File: config.mk
export PLATFORM = ihp-sg13g2
export DESIGN_NAME = alu_sequencer
export DESIGN_NICKNAME = d
export VERILOG_FILES = /design/src/rtl/alu_pkg.sv /design/src/rtl/alu_sequencer.sv
export SDC_FILE = /design/constraint.sdc
export NUM_CORES = 1
export LEC_CHECK = 0
export BUFFER_PORTS_ARGS = -buffer_cell sg13g2_buf_2
export CAP_MARGIN = 10
export CORE_ASPECT_RATIO = 0.6
export CORE_MARGIN = 20
export CORE_UTILIZATION = 38
export CTS_CLUSTER_DIAMETER = 40
export CTS_CLUSTER_SIZE = 5
export DETAILED_ROUTE_END_ITERATION = 6
export GPL_TIMING_DRIVEN = 0
export PLACE_DENSITY = 0.66
export SYNTH_ARGS = -nofsm -noshare
export SYNTH_HDL_FRONTEND = slang
export SYNTH_SLANG_ARGS = --single-unit
export TNS_END_PERCENT = 20
File: constraint.sdc
create_clock -name clock -period 1.3 [get_ports clock]
set_input_delay 0.26 -clock clock [delete_from_list [all_inputs] [get_ports clock]]
set_output_delay 0.26 -clock clock [all_outputs]
set_load 0.005 [all_outputs]
File: src/rtl/alu_pkg.sv
// Shared definitions for the ALU sequencer: function codes, FSM states and
// per-function execute latency.
package alu_pkg;

    localparam logic [5:0] FuncNone = 6'b000000;
    localparam logic [5:0] FuncAdd  = 6'b100000;
    localparam logic [5:0] FuncSub  = 6'b100010;
    localparam logic [5:0] FuncAnd  = 6'b100100;
    localparam logic [5:0] FuncOr   = 6'b100101;
    localparam logic [5:0] FuncNot  = 6'b100111;
    localparam logic [5:0] FuncBrfl = 6'b111111;
    localparam logic [5:0] FuncMul  = 6'b011000;
    localparam logic [5:0] FuncDiv  = 6'b011010;

    typedef enum logic [1:0] {
        StIdle,
        StExec,
        StResp
    } state_e;

    function automatic logic func_supported(input logic [5:0] func);
        case (func)
            FuncAdd, FuncSub, FuncAnd, FuncOr, FuncNot, FuncBrfl, FuncMul, FuncDiv: return 1'b1;
            default: return 1'b0;
        endcase
    endfunction

    function automatic logic func_sets_flags(input logic [5:0] func);
        case (func)
            FuncAdd, FuncSub, FuncMul, FuncDiv: return 1'b1;
            default: return 1'b0;
        endcase
    endfunction

    function automatic logic [3:0] func_latency(input logic [5:0] func,
                                                input logic [3:0] mul_cycles,
                                                input logic [3:0] div_cycles);
        case (func)
            FuncMul: return mul_cycles;
            FuncDiv: return div_cycles;
            default: return 4'd1;
        endcase
    endfunction

endpackage

File: src/rtl/alu_sequencer.sv
// Sequences one operation at a time through an external multi-cycle ALU,
// holding operands stable for the function's latency and owning the flags register.
module alu_sequencer
    import alu_pkg::*;
#(
    parameter int unsigned MUL_CYCLES = 4,
    parameter int unsigned DIV_CYCLES = 8
) (
    input  logic        clock,
    input  logic        reset,
    input  logic        req_valid,
    output logic        req_ready,
    input  logic [31:0] req_op1,
    input  logic [31:0] req_op2,
    input  logic [5:0]  req_func,
    input  logic        req_flags_we,
    output logic [31:0] alu_op1,
    output logic [31:0] alu_op2,
    output logic [5:0]  alu_func,
    output logic [2:0]  alu_flags_in,
    input  logic [31:0] alu_result,
    input  logic [2:0]  alu_flags_out,
    output logic        rsp_valid,
    input  logic        rsp_ready,
    output logic [31:0] rsp_result,
    output logic        rsp_error,
    output logic [2:0]  flags
);

    state_e      state_q, state_d;
    logic [3:0]  cnt_q, cnt_d;
    logic [31:0] op1_q, op1_d, op2_q, op2_d;
    logic [5:0]  func_q, func_d;
    logic        flags_we_q, flags_we_d;
    logic        err_q, err_d;
    logic [31:0] result_q, result_d;
    logic        rsp_error_q, rsp_error_d;
    logic [2:0]  flags_q, flags_d;

    logic       req_err;
    logic [3:0] req_lat;

    // Divide-by-zero and unknown functions never reach the ALU; they complete in one cycle.
    assign req_err = !func_supported(req_func) || (req_func == FuncDiv && req_op2 == '0);
    assign req_lat = req_err ? 4'd1
                   : func_latency(req_func, 4'(MUL_CYCLES), 4'(DIV_CYCLES));

    always_comb begin
        state_d     = state_q;
        cnt_d       = cnt_q;
        op1_d       = op1_q;
        op2_d       = op2_q;
        func_d      = func_q;
        flags_we_d  = flags_we_q;
        err_d       = err_q;
        result_d    = result_q;
        rsp_error_d = rsp_error_q;
        flags_d     = flags_q;
        case (state_q)
            StIdle: begin
                if (req_valid) begin
                    op1_d      = req_op1;
                    op2_d      = req_op2;
                    func_d     = req_func;
                    flags_we_d = req_flags_we;
                    err_d      = req_err;
                    cnt_d      = req_lat - 4'd1;
                    state_d    = StExec;
                end
            end
            StExec: begin
                if (cnt_q == 4'd0) begin
                    state_d     = StResp;
                    rsp_error_d = err_q;
                    result_d    = err_q ? '0 : alu_result;
                    if (err_q) begin
                        if (func_q == FuncDiv && flags_we_q) begin
                            flags_d[0] = 1'b1;
                        end
                    end else if (flags_we_q && func_sets_flags(func_q)) begin
                        flags_d = alu_flags_out;
                    end
                end else begin
                    cnt_d = cnt_q - 4'd1;
                end
            end
            StResp: begin
                if (rsp_ready) begin
                    state_d = StIdle;
                end
            end
            default: state_d = StIdle;
        endcase
    end

    always_ff @(posedge clock) begin
        if (reset) begin
            state_q     <= StIdle;
            cnt_q       <= '0;
            op1_q       <= '0;
            op2_q       <= '0;
            func_q      <= FuncNone;
            flags_we_q  <= 1'b0;
            err_q       <= 1'b0;
            result_q    <= '0;
            rsp_error_q <= 1'b0;
            flags_q     <= '0;
        end else begin
            state_q     <= state_d;
            cnt_q       <= cnt_d;
            op1_q       <= op1_d;
            op2_q       <= op2_d;
            func_q      <= func_d;
            flags_we_q  <= flags_we_d;
            err_q       <= err_d;
            result_q    <= result_d;
            rsp_error_q <= rsp_error_d;
            flags_q     <= flags_d;
        end
    end

    assign req_ready    = (state_q == StIdle);
    assign rsp_valid    = (state_q == StResp);
    assign alu_op1      = op1_q;
    assign alu_op2      = op2_q;
    assign alu_func     = (state_q == StExec && !err_q) ? func_q : FuncNone;
    assign alu_flags_in = flags_q;
    assign rsp_result   = result_q;
    assign rsp_error    = rsp_error_q;
    assign flags        = flags_q;

endmodule

=== After elaboration in Yosys (flattened, before gate mapping) ===
Index checks and enable logic that the tools add are counted.
W data, S select, Z words.

* Register bits: 114
* Input bits: 110
* Output and inout bits: 111
* Logic and storage cells: 72

* $add $sub $neg: 2
* Eq/ne operators: 19
* Multiplexer cells: 19
* Bitwise logic cells: 1
* Reduce and logical (&&, ||, !) cells: 20

{| class="wikitable"
|+ Operators with widths
! kind !! count
|-
| $eq A6 B6 Y1 const B || 8
|-
| $logic_not A32 Y1 || 1
|-
| $mux W32 || 1
|-
| $eq A6 B5 Y1 const B || 4
|-
| $pmux W4 S2 || 2
|-
| $mux W4 || 3
|-
| $mux W1 || 8
|-
| $reduce_and A4 Y1 || 2
|-
| $reduce_or A8 Y1 || 1
|-
| $sub A4 B1 Y4 const B || 2
|-
| $mux W2 || 3
|-
| $mux W6 || 1
|-
| $ne A2 B2 Y1 const B || 3
|-
| $pmux W2 S3 || 1
|-
| $reduce_and A3 Y1 || 2
|-
| $logic_and A1 B1 Y1 || 4
|-
| $logic_not A4 Y1 || 1
|-
| $ne A2 B1 Y1 const B || 2
|-
| $reduce_and A2 Y1 || 2
|-
| $reduce_bool A2 Y1 || 2
|-
| $reduce_or A4 Y1 || 1
|-
| $eq A2 B1 Y1 const B || 1
|-
| $eq A2 B2 Y1 const B || 1
|-
| $logic_not A1 Y1 || 2
|-
| 3 further kinds || 3
|}

=== Logic depth before layout (Yosys ltp) ===
Gate-level depths: netlist (run 1).

* Word-level depth: 9
* Mapped depth: 8
* Gate-level depth less buffers: 6

=== Worst setup path after synthesis (run 1) ===
Ideal clock, no wire load.

* Path type: in2reg
* Start point: input port req_op2[6]
* End point: register cnt_q[2]
* Setup time: 0.138 ns
* Arrival time: 1.044 ns
* Required time: 1.162 ns
* Path slack: 0.118 ns
* Stages on the path: 6
* Path buffers: 0
* Cells stage by stage: nor4_1 nand4_1 nor4_1 o21ai_1 xor2_1 a221oi_1

* Word-level cells in the longest chain between the ends: 7

{| class="wikitable"
|+ Ends and longest elaborated chain
! element !! line !! RTL
|-
| start: declaration || alu_sequencer.sv:14 || <nowiki>input logic [31:0] req_op2,</nowiki>
|-
| $logic_not A32 Y1 || alu_sequencer.sv:44 || <nowiki>assign req_err = !func_supported(req_func) || (req_func == FuncDiv && req_op2 == '0);</nowiki>
|-
| $logic_and A1 B1 Y1 || alu_sequencer.sv:44 ||
|-
| $logic_or A1 B1 Y1 || alu_sequencer.sv:44 ||
|-
| $mux W4 || alu_sequencer.sv:45 || <nowiki>assign req_lat = req_err ? 4'd1</nowiki>
|-
| $sub A4 B1 Y4 || alu_sequencer.sv:67 || <nowiki>cnt_d = req_lat - 4'd1;</nowiki>
|-
| $mux W4 || alu_sequencer.sv:61 || <nowiki>if (req_valid) begin</nowiki>
|-
| $pmux W4 S2 || alu_sequencer.sv:59 || <nowiki>case (state_q)</nowiki>
|-
| end signal: assignment || alu_sequencer.sv:110 || <nowiki>cnt_q <= cnt_d;</nowiki>
|-
| end: declaration || alu_sequencer.sv:31 || <nowiki>logic [3:0] cnt_q, cnt_d;</nowiki>
|}

Every way passes these cells. The select of a mux whose other input is x is not followed.
A chain may end at the register's enable or synchronous reset.

=== Worst setup path after layout (run 1) ===
* Start point: register state_q[1]
* End point: output port alu_func[0]

* Word-level cells in the longest chain between the ends: 3

{| class="wikitable"
|+ Ends and longest elaborated chain
! element !! line !! RTL
|-
| start: declaration || alu_sequencer.sv:30 || <nowiki>state_e state_q, state_d;</nowiki>
|-
| start signal: assignment || alu_sequencer.sv:98 || <nowiki>state_q <= StIdle;</nowiki>
|-
| start signal: assignment || alu_sequencer.sv:109 || <nowiki>state_q <= state_d;</nowiki>
|-
| $eq A2 B1 Y1 || alu_sequencer.sv:126 || <nowiki>assign alu_func = (state_q == StExec && !err_q) ? func_q : FuncNone;</nowiki>
|-
| $logic_and A1 B1 Y1 || alu_sequencer.sv:126 ||
|-
| $mux W6 || alu_sequencer.sv:126 ||
|-
| end: declaration || alu_sequencer.sv:19 || <nowiki>output logic [5:0] alu_func,</nowiki>
|}

Every way passes these cells.

==> results of run 1 <==
## cell type report
| type | instances | area [µm²] | area share |
|---|---|---|---|
| clock buffers | 49 | 1500 | 0.104 |
| flip-flops and latches | 114 | 5590 | 0.388 |
| inverters | 2 | 10.9 | 0.000756 |
| tie cells | 114 | 827 | 0.0575 |
| multi-input cells | 394 | 3470 | 0.241 |
| clock inverters | 14 | 76.2 | 0.00529 |
| repair buffers | 275 | 2550 | 0.177 |
| plain buffers | 44 | 361 | 0.0251 |
## timing repair
item | 4_1_cts | 5_1_grt
cloned | 0 | 0
hold buffers | 0 | 0
resized for setup | 28 | 28
pin swaps | 12 | 8
setup buffers | 11 | 6
endpoints found under the hold margin | 0 | 0
endpoints found under the setup margin | 91 | 96
## cell usage in the layout (no fill, tap or decap)
cell type,count
nor4_1,11
and2_1,8
buf_4,13
nor2_1,9
a21oi_2,2
buf_1,68
dfrbpq_1,112
nand4_1,2
nor2b_1,3
nor2_2,1
mux2_1,2
a22oi_1,2
tiehi,114
o21ai_1,8
or2_1,3
buf_8,38
nor2b_2,3
nor4_2,2
and3_1,2
or4_1,1
nor3_1,1
xor2_1,1
inv_1,16
buf_16,16
a21oi_1,107
nand2b_1,6
nand2_1,182
a221oi_1,2
nand3_1,1
buf_2,233
dfrbpq_2,2
nand2_2,2
nand3b_1,33
## state kept, by name, summed over array words and instances, names as in the netlist, 2 cells and up
register      count
alu_op2          32
func_q            6
alu_op1          32
cnt_q             4
rsp_result       32
state_q           2
alu_flags_in      3
## per-stage QoR
step	power (mW)	setup slack, ns	hold WS, ns
2_1_floorplan	5.92	0.118	0.264
3_3_place_gp	6.48	-0.318	0.284
3_5_place_dp	6.58	-0.330	0.278
4_1_cts	11.8	-0.110	0.0445
5_1_grt	12.2	-0.181	0.0501
6_report	11.8	-0.105	0.0712
## worst min path at each step
stage / from / endpoint / slack [ns] / depth (start not counted)
after CTS: req_op1[14] / alu_op1[14] / 0.04 / 3
after detailed placement: cnt_q[3] / cnt_q[3] / 0.28 / 2
after global placement: cnt_q[3] / cnt_q[3] / 0.28 / 2
after floorplan: cnt_q[3] / cnt_q[3] / 0.26 / 2
final: req_op1[3] / alu_op1[3] / 0.07 / 3
after global routing: req_op1[19] / alu_op1[19] / 0.05 / 3
## power groups by stage
stage                     registers [mW]  logic [mW]  clock network [mW]
after floorplan                     5.31       0.608                   0
after global placement              5.32        1.16                   0
after detailed placement            5.33        1.25                   0
after CTS                           5.29        1.33                5.15
after global routing                5.31        1.55                5.36
final                               5.29        1.40                5.11
## routing by layer
layer   up-vias  track usage  wire length (µm)
Metal5        -            0                 0
Metal4        0            0               341
Metal3       58        0.151             12200
Metal2     2313        0.206             13900
Metal1     2721            -                 -
## worst max-delay path, cell delays in order (launching register included)
cell and delay [ns]:
dfrbpq_2 0.18, nand2b_1 0.11, buf_8 0.10, buf_8 0.07
nor2_2 0.11, and2_1 0.12, buf_2 0.09
## kinds of logic after synthesis
logic type,after synthesis,synth area share
simple gates,270,0.242
compound gates,121,0.119
flops,114,0.595
buf+inv,47,0.0381
mux,2,0.00387
xor+xnor,1,0.00155
other cells,1,0.000773
==> results_dict.tcl, run 1 <==
set metrics [dict create \
    cts_num_sinks 114 \
    grt.total_usage 0.0878 \
    fin_cells 1006 \
    sw_frac_of_total 0.194 \
    grt_antenna_before_repair 0 \
    end_kind "output pin" \
    finalWorstSetupSlack_ns -0.105 \
    finalCriticalPeriod_ns 1.40 \
    routed_wl_um 26400 \
    vias 5092 \
    post-dp-hpwl_um 21100 \
    cts_buffer_depth 3 \
    gr-total-overflow 0 \
    die_w_um 243 \
    core_um2 23700 \
    fin_nets 1104 \
    h-tree-depth 5 \
    power.share.sequential 0.448 \
    crit_start "state_q[1]" \
    yosysMostFrequentCell "nand2_1" \
    hold_viol 0 \
    power_switching_mw 2.29 \
    path_clk_slew_ns 0.02 \
    synth.top_cells.by_count "183 x nand2_1, 114 x dfrbpq_1, 109 x a21oi_1" \
    via_per_inst 5.06 \
    grt_max_degree 17 \
    cap_violations 0 \
    crit_arrival_ns 1.14 \
    synth_area_um2 9380 \
    netlist_instances 556 \
    ys_types 27 \
    clockRootBuffer "buf_8" \
    avgSynthCellArea_um2 16.9 \
    start_util 0.395 \
    first_iter_violations 166 \
    grt_pass1_wl_um 38800 \
    slew_headroom 0.891 \
    clk_latency_ns 0.36 \
    skew_ns 0.00578 \
    rsz0062_at_grt "true" \
    synth-seq-cells 114 \
    p_leak_nw 673 \
    max-vdd-ir-drop_v 0.0236 \
    drv_slew 0 \
    combinationalPowerShare 0.119 \
    r2r_cells 8 \
    cts_tree "done" \
    dieArea_um2 39300 \
    yosys-top-cells-area "dfrbpq_1 60%, nand2_1 14%, a21oi_1 11%" \
    crit_path_max_fanout 6 \
    drc_errors 0 \
    port_buffers 219 \
    ys_seq_area_frac 0.595 \
    antenna_left 0 \
    grt_pass1_vias 5497 \
    taps 0 \
    n_antenna_cell 0 \
    clockPowerShare 0.433 \
    power_density_nw_per_um2 820 \
    ys.flop_type "dfrbpq_1" \
    finalSetupTns_ns -0.730 \
    yosys_warnings 1 \
    worst_slew_pin_slew_ns 0.272 \
    reg2reg_to "alu_flags_in[2]" \
    min_period_over_period 1.08 \
    cts_made_buffers 49 \
    critPathKind "reg2out" \
    yosys.area.top_type "dfrbpq_1" \
    rows 31 \
    post-place-cells 927 \
    r2r_slack_ns -0.07 \
    run_status "complete, but fails checks" \
    internal_power_mw 9.51 \
    worstPathRequired_ns 1.04 \
    fin_util 0.606 \
    placed_cell_area_um2 12500 \
    cp-start-kind "flip-flop" \
    cp-endpoint "alu_func[0]" \
    hold_path_class "in2reg" \
    die_y_um 162 \
    max_freq_ghz 0.712 \
    syn_to_final_growth_pct 53.4 \
    synth_top_area_share 0.595 \
    wire_per_inst_um 26.2 \
    gp_congestion 0.579 \
    drive_gt1_frac 0.310 \
    nFillCells 1294 \
    drv_fanout 1 \
    violations "fanout limit, setup timing" \
    setup_viol 9 \
    dr.pass1.iters 4 \
    crit-reg2reg-launch "state_q[1]" \
    io_pins 221 \
    final_area_um2 14400 \
]
(Power assumes the default switching activity.)
==> run 2, diff against run 1 <==
--- a/config.mk
+++ b/config.mk
@@ -5,6 +5,7 @@
 export SDC_FILE = /design/constraint.sdc
 export NUM_CORES = 1
 export LEC_CHECK = 0
+export ABC_AREA = 1
 export BUFFER_PORTS_ARGS = -buffer_cell sg13g2_buf_2
 export CAP_MARGIN = 10
 export CORE_ASPECT_RATIO = 0.6
@@ -14,6 +15,7 @@
 export CTS_CLUSTER_SIZE = 5
 export DETAILED_ROUTE_END_ITERATION = 6
 export GPL_TIMING_DRIVEN = 0
+export HOLD_SLACK_MARGIN = 0.1
 export PLACE_DENSITY = 0.66
 export SYNTH_ARGS = -nofsm -noshare
 export SYNTH_HDL_FRONTEND = slang
==> results_dict.tcl, run 2 <==
set metrics [dict create \
    use_metal3 0.138 \
    ys_types 27 \
    rsz0062_at_grt "true" \
    final_common_cell "buf_2" \
    clockRootBuffer "buf_8" \
    setup_viol 0 \
    port_buffers 219 \
    p_leak_nw 652 \
    cpMostUsedCell "nor2_2" \
    end_kind "output pin" \
    first_iter_violations 198 \
    power_density_nw_per_um2 812 \
    post-place-cells 920 \
    max_freq_ghz 0.789 \
    yosysMostFrequentCell "dfrbpq_1" \
    yosys.area.top_type "dfrbpq_1" \
    path_clk_slew_ns 0.02 \
    skew_ns 0.00302 \
    vias 5136 \
    cts_buffer_depth 3 \
    die_w_um 242 \
    rows 31 \
    grt_max_degree 17 \
    grt_antenna_before_repair 0 \
    finalCriticalPeriod_ns 1.27 \
    routed_wl_um 26100 \
    cap_violations 0 \
    wire_per_inst_um 25.1 \
    drive_gt1_frac 0.314 \
    slowest_stage "dfrbpq_2" \
    cp-start-kind "flip-flop" \
    max-vdd-ir-drop_v 0.0200 \
    yosys-top-cells-area "dfrbpq_1 60%, a21oi_1 7.9%, o21ai_1 7.6%" \
    ys_seq_area_frac 0.602 \
    antenna_left 0 \
    nFillCells 1235 \
    drv_slew 0 \
    crit_arrival_ns 1.01 \
    gr-usage-metal4 0.00124 \
    fin_cells 1043 \
    ys.flop_type "dfrbpq_1" \
    min_period_over_period 0.975 \
    grt.total_usage 0.0873 \
    top_usage_layer "Metal2" \
    fin_nets 1141 \
    synth_top_area_share 0.602 \
    dieArea_um2 38900 \
    run_status "complete, but fails checks" \
    crit_chain "inv_4, nor2_2, nand2b_2, buf_8, nor2_2, buf_2" \
    avgSynthCellArea_um2 16.7 \
    gp_congestion 0.548 \
    post-dp-hpwl_um 20000 \
    start_util 0.394 \
    yosys_warnings 1 \
    drc_errors 0 \
    netlist_instances 554 \
    drv_fanout 1 \
    die_y_um 161 \
    n_antenna_cell 0 \
    max_stage_delay_ns 0.20 \
    slew_headroom 0.909 \
    synth_area_um2 9280 \
    final_cell_mix "233 x buf_2, 114 x tiehi, 112 x dfrbpq_1" \
    taps 0 \
    hold_viol 0 \
    worst_slew_pin_slew_ns 0.227 \
    finalWorstSetupSlack_ns 0.0327 \
    critPathKind "reg2out" \
    cts_made_buffers 49 \
    syn_to_final_growth_pct 61.0 \
    crit_path_max_fanout 7 \
    metal2_usage 0.219 \
    gr-total-overflow 0 \
    dr.pass1.iters 4 \
    core_um2 23600 \
    io_pins 221 \
    h-tree-depth 5 \
    violations "fanout limit" \
    via_per_inst 4.92 \
    synth.top_cells.by_count "114 x dfrbpq_1, 83 x inv_1, 81 x a21oi_1" \
    synth-seq-cells 114 \
    cts_num_sinks 114 \
    place_ws_ns -0.316 \
    finalSetupTns_ns 0 \
    worstPathRequired_ns 1.04 \
    cts_tree "done" \
    hold_path_class "in2reg" \
    grt_pass1_vias 5406 \
    clk_latency_ns 0.36 \
    grt_pass1_wl_um 38400 \
]
run 2: path summary, 6_finish.rpt:
| check | startpoint | endpoint | slack (ns) | cells past startpoint |
|---|---|---|---|---|
| setup / recovery | state_q[0] | alu_func[5] | 0.03 | 6 |
| hold reg to reg | alu_op1[17] | alu_op1[17] | 0.28 | 2 |
| hold / removal | alu_result[22] | rsp_result[22] | 0.11 | 3 |
| setup reg to reg | state_q[0] | rsp_result[9] | 0.08 | 10 |
run 2: routing by layer:
layer / wire, µm / up-vias
Metal5: 0 / -
Metal2: 14300 / 2277
Metal3: 11100 / 88
Metal1: - / 2771
Metal4: 698 / 0
run 2: area by class of cell:
class / count / area (µm²) / share of cell area
clock inverter: 14 / 76.2 / 0.00510
clock buffer: 49 / 1500 / 0.101
inverter: 86 / 481 / 0.0322
multi-input combinational: 313 / 2840 / 0.190
tie: 114 / 827 / 0.0554
timing repair buffer: 313 / 3190 / 0.214
buffer: 40 / 423 / 0.0283
sequential: 114 / 5590 / 0.374
run 2: power breakdown:
part | total [mW] | internal (mW) | switching, mW
Sequential | 5.46 | 5.32 | 0.140
Combinational | 1.57 | 0.740 | 0.826
Clock | 5.11 | 3.67 | 1.44
run 2: stage by stage:
stage               hold WS [ns]  total power, mW  utilization  area [µm²]
floorplan                  0.268             6.16            -       10100
global placement           0.276             6.81        0.513       12100
detailed placement         0.277             6.90        0.523       12300
CTS                        0.100             12.2        0.628       14800
global route               0.101             12.6        0.634       14900
finish                     0.113             12.1        0.634       14900
run 2: cells by family after synthesis:
kind of cell              share of synthesized area
AOI/OAI and AO/OA                             0.197
xor gates and xnor gates                    0.00156
buffers and inverters                        0.0960
DFF                                           0.602
other                                      0.000782
and+or+nand+nor                               0.103
run 2: repair_timing:
item,CTS,global route
gates resized for setup,10,20
hold buffers,52,1
setup buffers,1,6
pin swaps,1,5
setup endpoints to repair,68,71
hold endpoints to repair,52,1
run 2: critical path, delay by kind of cell (launching register included):
| kind | cells | cell delay [ns] |
|---|---|---|
| buf+inv | 3 | 0.22 |
| simple gates | 3 | 0.22 |
| flops | 1 | 0.20 |
